===== src/rtl/t_line_decoder.sv =====
// Receive side of a toggle-encoded line: recovers t = q ^ q_prev, hunts for a sync word,
// then assembles FRAME_LEN LSB-first data words and presents them on a valid/ready port.
module t_line_decoder #(
   parameter int unsigned       DATA_W    = 8,
   parameter logic [DATA_W-1:0] SYNC      = 8'hA5,
   parameter int unsigned       FRAME_LEN = 4
) (
   input  logic              clk,
   input  logic              rst,
   input  logic              q_line,
   input  logic              din_en,
   output logic [DATA_W-1:0] dout,
   output logic              dout_valid,
   input  logic              dout_ready,
   output logic              frame_start,
   output logic              frame_done,
   output logic              overrun
);

   localparam int unsigned    BitW     = (DATA_W > 1) ? $clog2(DATA_W) : 1;
   localparam logic [BitW-1:0] LastBit  = BitW'(DATA_W - 1);
   localparam logic [7:0]      LastWord = 8'(FRAME_LEN - 1);

   typedef enum logic [0:0] {StHunt, StData} state_e;

   state_e              state_q, state_d;
   logic                q_prev_q, q_prev_d;
   logic [DATA_W-1:0]   sync_sr_q, sync_sr_d;
   logic [DATA_W-1:0]   data_sr_q, data_sr_d;
   logic [BitW-1:0]     bit_cnt_q, bit_cnt_d;
   logic [7:0]          word_cnt_q, word_cnt_d;
   logic [DATA_W-1:0]   dout_q, dout_d;
   logic                dout_valid_q, dout_valid_d;
   logic                frame_start_q, frame_start_d;
   logic                frame_done_q, frame_done_d;
   logic                overrun_q, overrun_d;

   logic                tbit;
   logic [DATA_W-1:0]   sync_next;
   logic [DATA_W-1:0]   word_next;
   logic                word_done;
   logic                frame_end;
   logic                load;

   // State register
   always_ff @(posedge clk) begin
      if (rst) begin
         state_q       <= StHunt;
         q_prev_q      <= 1'b0;
         sync_sr_q     <= '0;
         data_sr_q     <= '0;
         bit_cnt_q     <= '0;
         word_cnt_q    <= '0;
         dout_q        <= '0;
         dout_valid_q  <= 1'b0;
         frame_start_q <= 1'b0;
         frame_done_q  <= 1'b0;
         overrun_q     <= 1'b0;
      end else begin
         state_q       <= state_d;
         q_prev_q      <= q_prev_d;
         sync_sr_q     <= sync_sr_d;
         data_sr_q     <= data_sr_d;
         bit_cnt_q     <= bit_cnt_d;
         word_cnt_q    <= word_cnt_d;
         dout_q        <= dout_d;
         dout_valid_q  <= dout_valid_d;
         frame_start_q <= frame_start_d;
         frame_done_q  <= frame_done_d;
         overrun_q     <= overrun_d;
      end
   end

   // Next-state logic
   always_comb begin
      tbit      = q_line ^ q_prev_q;
      sync_next = {sync_sr_q[DATA_W-2:0], tbit};
      word_next = {tbit, data_sr_q[DATA_W-1:1]};
      word_done = din_en && (state_q == StData) && (bit_cnt_q == LastBit);
      frame_end = word_done && (word_cnt_q == LastWord);
      load      = word_done && (!dout_valid_q || dout_ready);

      state_d       = state_q;
      q_prev_d      = q_prev_q;
      sync_sr_d     = sync_sr_q;
      data_sr_d     = data_sr_q;
      bit_cnt_d     = bit_cnt_q;
      word_cnt_d    = word_cnt_q;
      dout_d        = dout_q;
      dout_valid_d  = dout_valid_q;
      frame_start_d = 1'b0;
      frame_done_d  = 1'b0;
      overrun_d     = overrun_q;

      if (din_en) begin
         q_prev_d = q_line;
         case (state_q)
            StHunt: begin
               if (sync_next == SYNC) begin
                  state_d       = StData;
                  sync_sr_d     = '0;
                  data_sr_d     = '0;
                  bit_cnt_d     = '0;
                  word_cnt_d    = '0;
                  frame_start_d = 1'b1;
               end else begin
                  sync_sr_d = sync_next;
               end
            end
            StData: begin
               // sync_sr is frozen here so a sync pattern inside data is just data
               data_sr_d = word_next;
               if (bit_cnt_q == LastBit) begin
                  bit_cnt_d  = '0;
                  word_cnt_d = word_cnt_q + 8'd1;
                  if (frame_end) begin
                     state_d      = StHunt;
                     sync_sr_d    = '0;
                     word_cnt_d   = '0;
                     frame_done_d = 1'b1;
                  end
               end else begin
                  bit_cnt_d = bit_cnt_q + 1'b1;
               end
            end
            default: state_d = StHunt;
         endcase
      end

      // A completed word wins over a pending consume; a blocked slot drops it
      if (load) begin
         dout_d       = word_next;
         dout_valid_d = 1'b1;
      end else if (dout_valid_q && dout_ready) begin
         dout_valid_d = 1'b0;
      end
      if (word_done && !load) begin
         overrun_d = 1'b1;
      end
   end

   // Outputs straight from registers
   always_comb begin
      dout        = dout_q;
      dout_valid  = dout_valid_q;
      frame_start = frame_start_q;
      frame_done  = frame_done_q;
      overrun     = overrun_q;
   end

endmodule


===== config.mk =====
export PLATFORM = asap7
export DESIGN_NAME = t_line_decoder
export DESIGN_NICKNAME = d
export VERILOG_FILES = /design/src/rtl/t_line_decoder.sv
export SDC_FILE = /design/constraint.sdc
export NUM_CORES = 1
export LEC_CHECK = 0
export ABC_AREA = 1
export ABC_CLOCK_PERIOD_IN_PS = 153
export BUFFER_PORTS_ARGS = -buffer_cell BUFx4_ASAP7_75t_R
export CORE_ASPECT_RATIO = 1.75
export CORE_MARGIN = 1
export CORE_UTILIZATION = 35
export CORNER = BC
export CTS_CLUSTER_SIZE = 25
export DETAILED_ROUTE_END_ITERATION = 12
export PLACE_DENSITY_LB_ADDON = 0.25
export SYNTH_ARGS = -nofsm -noshare
export SYNTH_HDL_FRONTEND = slang
export SYNTH_SLANG_ARGS = --single-unit

===== constraint.sdc =====
# times in ps, capacitances in fF
create_clock -name clk -period 153 [get_ports clk]
set_input_delay 30.6 -clock clk [delete_from_list [all_inputs] [get_ports clk]]
set_output_delay 30.6 -clock clk [all_outputs]
set_load 3 [all_outputs]

# After elaboration in Yosys (flattened, before gate mapping)

Cells that the tools add are included.

Output and inout port bits: 12
Register bits: 40
Logic and storage cells: 57
Input port bits: 5

$add $sub $neg: 2
Bitwise operators: 4
Reduce and logical (&&, ||, !) cells: 15
Eq/ne operators: 6
Multiplexer cells: 19

Operators by type and width:

| cell                  | number |
|---|---|
| $pmux W8 S2           | 2 |
| $mux W8               | 3 |
| $mux W7               | 3 |
| $pmux W7 S2           | 1 |
| $add A8 B1 Y8 const B | 1 |
| $eq A8 B2 Y1 const B  | 1 |
| $eq A8 B8 Y1 const B  | 1 |
| $logic_and A1 B1 Y1   | 6 |
| $mux W1               | 6 |
| $mux W3               | 2 |
| $pmux W3 S2           | 1 |
| $reduce_and A3 Y1     | 2 |
| $ne A2 B1 Y1 const B  | 2 |
| $reduce_or A4 Y1      | 1 |
| $add A3 B1 Y3 const B | 1 |
| $eq A3 B3 Y1 const B  | 1 |
| $not A1 Y1            | 3 |
| $reduce_or A3 Y1      | 1 |
| $logic_not A1 Y1      | 2 |
| $ne A2 B2 Y1 const B  | 1 |
| $pmux W1 S2           | 1 |
| $reduce_and A2 Y1     | 1 |
| $reduce_bool A2 Y1    | 1 |
| $logic_or A1 B1 Y1    | 1 |
| $xor A1 B1 Y1         | 1 |

# Depth between registers and ports, before layout

Gate-level depths: netlist of run 1.

Word-level depth: 6
Depth in mapped cells: 8

# Least setup slack after synthesis of run 1

No wires, ideal clock.

Path kind: reg-to-reg
Start point: register bit_cnt_q[0]
End point: register dout_q[0], in the netlist dout[0]
Stages on the path, launching flop included: 8
Library setup time: 15.1 ps
Path slack: -20.1 ps
Clock period less this slack: 173.1 ps
Arrival: 158.1 ps
Path through: DFFHQNx1 > NOR2x1 > AND2x2 > NAND2x2 > NOR2x2 > BUFx6f > AOI21x1 > OA21x2

Longest elaborated chain between the ends: 3

Ends and longest elaborated chain:

| element                | RTL line | text |
|---|---|---|
| start, declared        | 30       | `logic [BitW-1:0] bit_cnt_q, bit_cnt_d;` |
| start signal, assigned | 64       | `bit_cnt_q <= bit_cnt_d;` |
| $eq A3 B3 Y1           | 79       | `word_done = din_en && (state_q == StData) && (bit_cnt_q == LastBit);` |
| $logic_and A1 B1 Y1    | 79       |  |
| $logic_and A1 B1 Y1    | 81       | `load = word_done && (!dout_valid_q \|\| dout_ready);` |
| end signal, assigned   | 66       | `dout_q <= dout_d;` |
| end, declared          | 32       | `logic [DATA_W-1:0] dout_q, dout_d;` |

No other way between the ends.
A chain may end at the register's enable or synchronous reset.

# Worst setup path after layout of run 1

Start point: register q_prev_q
End point: register word_cnt_q[1]

Longest elaborated chain between the ends: 4

Ends and longest elaborated chain:

| element                            | RTL line | text |
|---|---|---|
| start, declared                    | 27       | `logic q_prev_q, q_prev_d;` |
| start signal, assigned             | 61       | `q_prev_q <= q_prev_d;` |
| $xor A1 B1 Y1                      | 76       | `tbit = q_line ^ q_prev_q;` |
| $eq A8 B8 Y1                       | 99       | `if (sync_next == SYNC) begin` |
| $ne A2 B2 Y1 (no source line)      | -        |  |
| $reduce_and A3 Y1 (no source line) | -        |  |
| end signal, assigned               | 65       | `word_cnt_q <= word_cnt_d;` |
| end, declared                      | 31       | `logic [7:0] word_cnt_q, word_cnt_d;` |

No other way between the ends.

==> impl_metrics.env, run 1 <==
export IMPL_status="complete, but fails checks"
export IMPL_violations="setup timing"
export IMPL_period_share=1.06
export IMPL_htree_levels=2
export IMPL_syn_avg_cell_area_um2=0.124
export IMPL_ir_worst_vdd_mv=5.48
export IMPL_postLayoutCellArea_um2=38.9
export IMPL_yosys_warnings=1
export IMPL_ys_types=25
export IMPL_drive_above_1_share=0.348
export IMPL_r2r_slack_ps=-9
export IMPL_grt_use_total=0.0542
export IMPL_fill_cells=453
export IMPL_grt_pass1_vias=2061
export IMPL_reg2reg_from="q_prev_q$_SDFFE_PP0P_"
export IMPL_max_freq_ghz=6.17
export IMPL_crit_chain="XNOR2x2, NAND2x1, NOR3x1, AOI21x1, BUFx6f, NAND2x1, AOI21x1"
export IMPL_r2r_end="word_cnt_q[1]$_SDFFE_PP0P_"
export IMPL_layout_commonest_cell="DFFHQNx1"
export IMPL_dr_first_iter_drc_count=16
export IMPL_synth_cells=243
export IMPL_hp_class="input port to register"
export IMPL_slowest_delay_ps=47
export IMPL_drt_pass1_iter_count=2
export IMPL_synth_top_area_frac=0.376
export IMPL_start_kind="register"
export IMPL_fin_cells=389
export IMPL_critPathKind="register to register"
export IMPL_fin_setup_tns_ps=-178
export IMPL_wl_per_cell_um=1.31
export IMPL_synth_ff_type="DFFHQNx1"
export IMPL_final_cell_mix="DFFHQNx1 (38), NAND2x1 (37), INVx1 (35)"
export IMPL_num_vias=1997
export IMPL_die_y_um=14.3
export IMPL_async_flop_share=0
export IMPL_routed_wl_um=510
export IMPL_relSlewSlack=0.826
export IMPL_cts_root_buf="BUFx4"
export IMPL_ys_seq_area_frac=0.376
export IMPL_pre_cts_ws_ps=-17.5
export IMPL_coreArea_um2=84.6
export IMPL_worst_slack_ps=-9.05
export IMPL_insertion_delay_ps=42
export IMPL_crit_start="q_prev_q$_SDFFE_PP0P_"
export IMPL_syn_to_final_growth_pct=28.6
export IMPL_required_ps=183
export IMPL_finalWeightedCongestion=0.518
export IMPL_io_pins=17
export IMPL_clk_pin_slew_ps=18
export IMPL_rsz0062_at_grt="yes"
export IMPL_syn_cell_area_um2=30.2
export IMPL_worstPathArrival_ps=192
export IMPL_crit_fanout=6
export IMPL_total_leakage_power_uw=0.0263
export IMPL_grt_max_degree=32
export IMPL_setup_viol_count_final=28
export IMPL_initial_utilization=0.357
export IMPL_hpwl_um=393
export IMPL_hold_buffers=0
export IMPL_cts_tree="done"
export IMPL_drv_slew=0
export IMPL_dieWidth_um=9.03
export IMPL_cts_sinks=39
export IMPL_p_per_area_mw_per_mm2=19000
export IMPL_io_buffers=16
export IMPL_vias_per_cell=5.13
export IMPL_drv_cap=0
export IMPL_dp_cells=372
export IMPL_clockBufferDepth=2
export IMPL_synth_seq_cells=39
export IMPL_layout_nets=303
export IMPL_dpl_cell_area_um2=36.7
export IMPL_critPathSlowestCell="DFFHQNx1"
export IMPL_hold_path_depth=2
export IMPL_min_delay_start="q_line"
export IMPL_grt_pass1_wl_um=869
export IMPL_syn_nets=248
export IMPL_cts_buffers=5
export IMPL_fin_crit_ps=162
export IMPL_diodes=0
export IMPL_yosysTopAreaCell="DFFHQNx1"
export IMPL_rr_worst_depth=7
export IMPL_ant_nets=0
export IMPL_grt_overflow_total=0
export IMPL_clock_skew_ps=2.47
export IMPL_fp_row_count=45
export IMPL_min_to="q_prev_q$_SDFFE_PP0P_"
export IMPL_finalHoldViolations=0
export IMPL_drc=0
export IMPL_critPathCaptureType="register"
export IMPL_finalPower_uw=738
export IMPL_die_area_um2=129
export IMPL_netlist_top_cells_area="DFFHQNx1 (38%), NAND2x1 (11%), AOI21x1 (10%)"
export IMPL_tightest_slew_ps=55.8
## registers in the layout, indices dropped and copies added, names as in the netlist
register	count
state_q	1
data_sr_q	7
sync_sr_q	7
q_prev_q	1
word_cnt_q	8
bit_cnt_q	3
frame_start	1
frame_done	1
dout	8
dout_valid	1
overrun	1
## how the worst max path moves through the flow
stage	cells past startpoint	end	slack, ps
6_report	7	word_cnt_q[1]$_SDFFE_PP0P_	-9
5_1_grt	8	dout[6]$_SDFFE_PP0P_	-15
4_1_cts	6	word_cnt_q[1]$_SDFFE_PP0P_	-10
3_5_place_dp	6	bit_cnt_q[2]$_SDFFE_PP0P_	-17
3_3_place_gp	6	bit_cnt_q[2]$_SDFFE_PP0P_	-15
2_1_floorplan	7	dout[0]$_SDFFE_PP0P_	-18
## final cells by class
cell class	count	area, µm²	area share
sequential	39	11.4	0.293
inverter	38	1.71	0.0439
clock inverter	1	0.0729	0.00187
clock buffer	7	0.860	0.0221
tap	90	2.62	0.0675
timing repair buffer	57	5.63	0.145
multi-input combinational	157	16.6	0.427
## stage by stage
stage / util / hold slack, ps
6_report: 0.459 / 15.4
5_1_grt: 0.459 / 13.2
2_1_floorplan: - / 41.2
3_5_place_dp: 0.434 / 42.9
4_1_cts: 0.451 / 13.4
3_3_place_gp: 0.434 / 43.0
## cell families (layout without fill, tap and decap cells)
family	count (synthesis)	in the layout	synth area share
AO/OA/AOI/OAI	64	64	0.239
buffers and inverters	47	103	0.0829
AND/OR/NAND/NOR	90	90	0.286
XOR/XNOR	3	3	0.0159
flip-flops	39	39	0.376
## synth_stat cells (3+ instances only)
| master | n |
|---|---|
| DFFHQNx1 | 39 |
| OR2x2 | 5 |
| AND2x2 | 5 |
| AOI211x1 | 7 |
| INVx1 | 36 |
| NOR2x1 | 25 |
| NOR2x2 | 3 |
| AOI21x1 | 26 |
| OA21x2 | 11 |
| AO21x1 | 17 |
| BUFx2 | 6 |
| NAND2x1 | 38 |
| NAND3x1 | 4 |
## power by group
| group | internal [µW] | leakage, µW | switching [µW] | total (µW) |
|---|---|---|---|---|
| clock network | 141 | 0.000745 | 136 | 278 |
| registers | 387 | 0.00647 | 3.42 | 391 |
| logic | 28.7 | 0.0191 | 41.3 | 70.0 |
| total | 557 | 0.0263 | 181 | 738 |
## what timing repair did
item | 4_1_cts | 5_1_grt
endpoints found under the setup margin | 34 | 34
setup buffers | 5 | 4
pin swaps | 14 | 18
gates resized for setup | 2 | 4
## worst max-delay path, delay by kind of cell (launching register included)
kind            cells  cell delay, ps
simple gates        3              34
xor+xnor            1              30
compound gates      2              21
flops               1              47
buf+inv             1              17
## metal layers
| layer | share of wire | wire [µm] | track usage |
|---|---|---|---|
| M7 | 0 | 0 | 0 |
| M6 | 0 | 0 | 0 |
| M5 | 0.033 | 17 | 0.0255 |
| M4 | 0.039 | 20 | 0.0122 |
| M3 | 0.57 | 290 | 0.125 |
| M2 | 0.35 | 181 | 0.0962 |
No activity file was read; power rests on OpenSTA's default activity.
==> run 2: changes to the inputs <==
- PLACE_DENSITY_LB_ADDON: 0.25 -> unset
==> run 2 against run 1 <==
Against the previous run: non-clock buffer count decreased by 3; the flow still finishes with violations (setup timing); highest routed layer unchanged; sequential share of layout area increased by 0.16 points; critical path depth increased by 1; total power decreased by 6.9%; critical path type unchanged; design area decreased by 0.30%; critical endpoint is now word_cnt_q[2]$_SDFFE_PP0P_.
==> impl_metrics.env, run 2 (synthesis results as in run 1) <==
export IMPL_status="complete, but fails checks"
export IMPL_violations="setup timing"
export IMPL_r2r_slack_ps=-11
export IMPL_clk_pin_slew_ps=18
export IMPL_clockBufferDepth=2
export IMPL_crit_fanout=4
export IMPL_tightest_slew_ps=72.5
export IMPL_start_kind="register"
export IMPL_initial_utilization=0.357
export IMPL_clock_skew_ps=2.44
export IMPL_period_share=1.07
export IMPL_worstPathArrival_ps=193
export IMPL_critPathCaptureType="register"
export IMPL_routed_wl_um=496
export IMPL_seq_area_um2=11.4
export IMPL_max_freq_ghz=6.12
export IMPL_reg2reg_from="bit_cnt_q[1]$_SDFFE_PP0P_"
export IMPL_die_y_um=14.3
export IMPL_p_per_area_mw_per_mm2=17700
export IMPL_dr_first_iter_drc_count=22
export IMPL_min_delay_start="q_line"
export IMPL_num_vias=1981
export IMPL_drv_cap=0
export IMPL_cts_tree="done"
export IMPL_relSlewSlack=0.774
export IMPL_drc=0
export IMPL_wl_per_cell_um=1.28
export IMPL_total_leakage_power_uw=0.0259
export IMPL_hp_class="input port to register"
export IMPL_hpwl_um=379
export IMPL_diodes=0
export IMPL_ir_worst_vdd_mv=5.17
export IMPL_r2r_end="word_cnt_q[2]$_SDFFE_PP0P_"
export IMPL_worst_slack_ps=-10.5
export IMPL_top_layer="M5"
export IMPL_io_pins=17
export IMPL_io_buffers=16
export IMPL_m3_length_um=280
export IMPL_rsz0062_at_grt="yes"
export IMPL_drive_above_1_share=0.368
export IMPL_die_area_um2=129
export IMPL_hold_path_depth=2
export IMPL_layout_commonest_cell="NAND2x1"
export IMPL_required_ps=182
export IMPL_layout_nets=300
export IMPL_grt_overflow_total=0
export IMPL_ant_nets=0
export IMPL_finalWeightedCongestion=0.497
export IMPL_drt_pass1_iter_count=2
export IMPL_setup_viol_count_final=26
export IMPL_htree_levels=2
export IMPL_vias_per_cell=5.13
export IMPL_cts_root_buf="BUFx4"
export IMPL_timing_hold_ws_ps=15.5
export IMPL_drv_slew=0
export IMPL_final_cell_mix="NAND2x1 (37), DFFHQNx1 (36), INVx1 (34)"
export IMPL_grt_use_total=0.0524
export IMPL_grt_pass1_wl_um=861
export IMPL_hold_buffers=0
export IMPL_grt_pass1_vias=2075
export IMPL_syn_to_final_growth_pct=28.2
export IMPL_fill_cells=471
export IMPL_m2Wirelength_um=178
export IMPL_fp_row_count=45
export IMPL_insertion_delay_ps=42
export IMPL_fin_crit_ps=164
export IMPL_cts_buffers=5
export IMPL_multi_input_area_um2=17.0
export IMPL_rr_worst_depth=8
export IMPL_dr_wl_m4_um=21
export IMPL_grt_max_degree=32
export IMPL_critPathKind="register to register"
export IMPL_cts_sinks=39
export IMPL_coreArea_um2=84.6
export IMPL_fin_setup_tns_ps=-160
export IMPL_dieWidth_um=9.03
export IMPL_min_to="q_prev_q$_SDFFE_PP0P_"
export IMPL_finalHoldViolations=0
==> run 2: cell types whose count changed in the layout (fill, tap and decap cells not counted), moves of 2 or more <==
| cell | change |
|---|---|
| BUFx3 | -2 |
| DFFHQNx1 | -2 |
| DFFHQNx2 | +2 |
| NOR2x1 | -4 |
| NOR2x2 | +4 |
==> run 2: area by class of cell <==
| class | count | share of cell area |
|---|---|---|
| clock buffers | 6 | 0.0150 |
| clock inverters | 2 | 0.00376 |
| inverters | 38 | 0.0444 |
| multi-input cells | 157 | 0.438 |
| flip-flops and latches | 39 | 0.294 |
| well taps | 90 | 0.0677 |
| repair buffers | 54 | 0.137 |
==> run 2: how the worst max path moves through the flow <==
stage / to / from / slack, ps / cells after the start
floorplan: dout[0]$_SDFFE_PP0P_ / bit_cnt_q[0]$_SDFFE_PP0P_ / -18 / 7
global placement: bit_cnt_q[2]$_SDFFE_PP0P_ / q_line / -15 / 6
detailed placement: bit_cnt_q[2]$_SDFFE_PP0P_ / q_line / -16 / 6
CTS: word_cnt_q[2]$_SDFFE_PP0P_ / bit_cnt_q[1]$_SDFFE_PP0P_ / -10 / 8
global route: sync_sr_q[0]$_SDFFE_PP0P_ / word_cnt_q[1]$_SDFFE_PP0P_ / -16 / 8
finish: word_cnt_q[2]$_SDFFE_PP0P_ / bit_cnt_q[1]$_SDFFE_PP0P_ / -11 / 8
==> run 2: layer usage <==
| layer | track usage | vias to the layer above |
|---|---|---|
| M1 | - | 872 |
| M2 | 0.0973 | 1063 |
| M3 | 0.119 | 36 |
| M4 | 0.0122 | 10 |
| M5 | 0.0226 | 0 |
| M6 | 0 | 0 |
| M7 | 0 | - |
==> run 2: what timing repair did <==
action	CTS	global route
endpoints found under the setup margin	32	34
pin swaps	14	6
cloned	0	0
setup buffers	3	5
resized for setup	6	9
==> run 2: critical path: stages (launching register included) <==
cell and delay [ps]:
DFFHQNx1 45, NOR2x1 12, AND2x2 18, NAND2x2 15, OAI21x1 17, BUFx3 19, NOR2x1 7, NAND2x1 8
AOI21x1 8
==> run 2: report_power, final <==
part	total, µW	switching (µW)	leakage [µW]	internal, µW
sequential	392	4.12	0.00656	387
combinational	69.1	40.3	0.0188	28.7
clock	227	133	0.000522	93.7
==> run 2: metrics by stage <==
stage | area, µm² | worst slack (ps) | util | total power, µW | instances
after floorplan | 30.3 | -17.5 | - | 455 | 243
after global placement | 36.6 | -14.8 | 0.432 | 474 | 370
after detailed placement | 36.6 | -15.9 | 0.432 | 474 | 370
after CTS | 37.8 | -10.1 | 0.447 | 694 | 381
after global routing | 38.8 | -16.1 | 0.458 | 707 | 386
final | 38.8 | -10.5 | 0.458 | 688 | 386
==> run 3: changes to the inputs <==
- CORE_UTILIZATION: 35 -> 28
==> run 3 against run 2 <==
Against the previous run: the run still ends with setup timing unresolved; core utilization fell by 8.7 points; worst setup slack lost 1.7 ps; clock power rose by 22%; sequential share of layout area is 0.22 points lower; first-iteration DRC count up 14%; largest power group unchanged; highest routed layer unchanged.
==> impl_metrics.env, run 3 (synthesis results as in run 1) <==
export IMPL_p_per_area_mw_per_mm2=18900
export IMPL_period_share=1.08
export IMPL_finalWeightedCongestion=0.508
export IMPL_cts_sinks=39
export IMPL_m3_length_um=286
export IMPL_switching_share=0.258
export IMPL_routed_wl_um=507
export IMPL_crit_fanout=6
export IMPL_rsz0062_at_grt="yes"
export IMPL_total_leakage_power_uw=0.0259
export IMPL_p_int_uw=547
export IMPL_drive_above_1_share=0.355
export IMPL_die_y_um=15.7
export IMPL_wl_per_cell_um=1.28
export IMPL_m2Wirelength_um=183
export IMPL_fp_row_count=50
export IMPL_relSlewSlack=0.801
export IMPL_final_util=0.371
export IMPL_hold_path_depth=2
export IMPL_initial_utilization=0.288
export IMPL_final_cell_mix="DFFHQNx1 (38), NAND2x1 (37), INVx1 (35)"
export IMPL_power_switching_uw=190
export IMPL_fin_crit_ps=165
export IMPL_drv_slew=0
export IMPL_layout_nets=300
export IMPL_layout_commonest_cell="DFFHQNx1"
export IMPL_insertion_delay_ps=43
export IMPL_critPathKind="register to register"
export IMPL_cts_buffers=5
export IMPL_worst_slack_ps=-12.2
export IMPL_postLayoutCellArea_um2=39.0
export IMPL_grt_pass1_vias=2057
export IMPL_p_seq_frac=0.530
export IMPL_critPathCaptureType="register"
export IMPL_status="complete, but fails checks"
export IMPL_clockBufferDepth=2
export IMPL_cts_tree="done"
export IMPL_diodes=0
export IMPL_dr_first_iter_drc_count=25
export IMPL_grt_max_degree=32
export IMPL_clock_skew_ps=2.20
export IMPL_drc=0
export IMPL_die_area_um2=155
export IMPL_vias_per_cell=5.10
export IMPL_finalHoldViolations=0
export IMPL_coreArea_um2=105
export IMPL_required_ps=183
export IMPL_tightest_slew_ps=63.8
export IMPL_ant_nets=0
export IMPL_start_kind="register"
export IMPL_pwr_share_comb=0.094
export IMPL_io_pins=17
export IMPL_dpl_cell_area_um2=37.1
export IMPL_p_clk_frac=0.376
export IMPL_rr_worst_depth=6
export IMPL_io_buffers=16
export IMPL_hpwl_um=387
export IMPL_grt_use_total=0.0441
export IMPL_htree_levels=2
export IMPL_grt_overflow_total=0
export IMPL_drt_pass1_iter_count=2
export IMPL_ir_worst_vdd_mv=4.66
export IMPL_setup_viol_count_final=32
export IMPL_dr_wl_m4_um=20
export IMPL_fin_setup_tns_ps=-221
export IMPL_finalPower_uw=737
export IMPL_max_freq_ghz=6.05
export IMPL_num_vias=2018
export IMPL_grt_pass1_wl_um=871
export IMPL_dieWidth_um=9.86
export IMPL_clk_pin_slew_ps=19
export IMPL_syn_to_final_growth_pct=28.8
export IMPL_worstPathArrival_ps=195
export IMPL_violations="setup timing"
export IMPL_drv_cap=0
export IMPL_hp_class="input port to register"
export IMPL_cts_root_buf="BUFx4"
run 3: cell types whose count changed in the layout (fill, tap and decap cells not counted), moves of 2 or more:
cell | before | now
DFFHQNx1 | 36 | 38
BUFx6f | 6 | 4
DFFHQNx2 | 3 | 1
BUFx3 | 32 | 34
run 3: repair_timing:
item | in CTS | in global routing
cloned | 1 | 0
endpoints found under the setup margin | 34 | 35
hold buffers | 0 | 0
setup buffers | 2 | 2
pin swaps | 14 | 2
resized for setup | 10 | 0
run 3: worst max-delay path, stage by stage (launching register included):
cell and delay, ps:
DFFHQNx1 47, XNOR2x2 30, NAND2x1 12, NOR3x1 13
AOI21x1 29, NAND2x1 11, AOI21x1 10
run 3: routing by layer:
layer | vias up | part of all wire | track usage
M3 | 36 | 0.56 | 0.103
M4 | 8 | 0.039 | 0.0120
M6 | 0 | 0 | 0
M1 | 873 | - | -
M5 | 0 | 0.032 | 0.0206
M7 | - | 0 | 0
M2 | 1101 | 0.36 | 0.0766
run 3: power by group through the flow:
stage / Sequential, µW / Combinational [µW] / Clock (µW)
after detailed placement: 406 / 68.0 / 0
after CTS: 391 / 68.3 / 284
after global routing: 391 / 72.2 / 293
after global placement: 406 / 67.9 / 0
final: 391 / 69.2 / 277
after floorplan: 405 / 50.1 / 0
run 3: path summary, 6_finish.rpt:
kind / slack, ps / endpoint / start
setup reg to reg: -12 / word_cnt_q[1]$_SDFFE_PP0P_ / q_prev_q$_SDFFE_PP0P_
hold reg to reg: 41 / dout[2]$_SDFFE_PP0P_ / data_sr_q[3]$_SDFFE_PP0P_
hold / removal: 14 / q_prev_q$_SDFFE_PP0P_ / q_line
setup / recovery: -12 / word_cnt_q[1]$_SDFFE_PP0P_ / q_prev_q$_SDFFE_PP0P_
run 3: through the flow:
step	instances	setup slack (ps)	hold slack (ps)
2_1_floorplan	243	-17.5	41.2
3_3_place_gp	383	-14.6	42.7
3_5_place_dp	383	-16.4	43.0
4_1_cts	394	-12.6	12.8
5_1_grt	396	-18.8	11.9
6_report	396	-12.2	14.1
run 3: cell type report:
cell class / count / area [µm²]
multi-input combinational: 157 / 16.8
clock buffer: 6 / 0.744
sequential: 39 / 11.4
timing repair buffer: 54 / 5.19
inverter: 38 / 1.71
clock inverter: 2 / 0.175
tap: 100 / 2.92
fill: 513 / 66.0
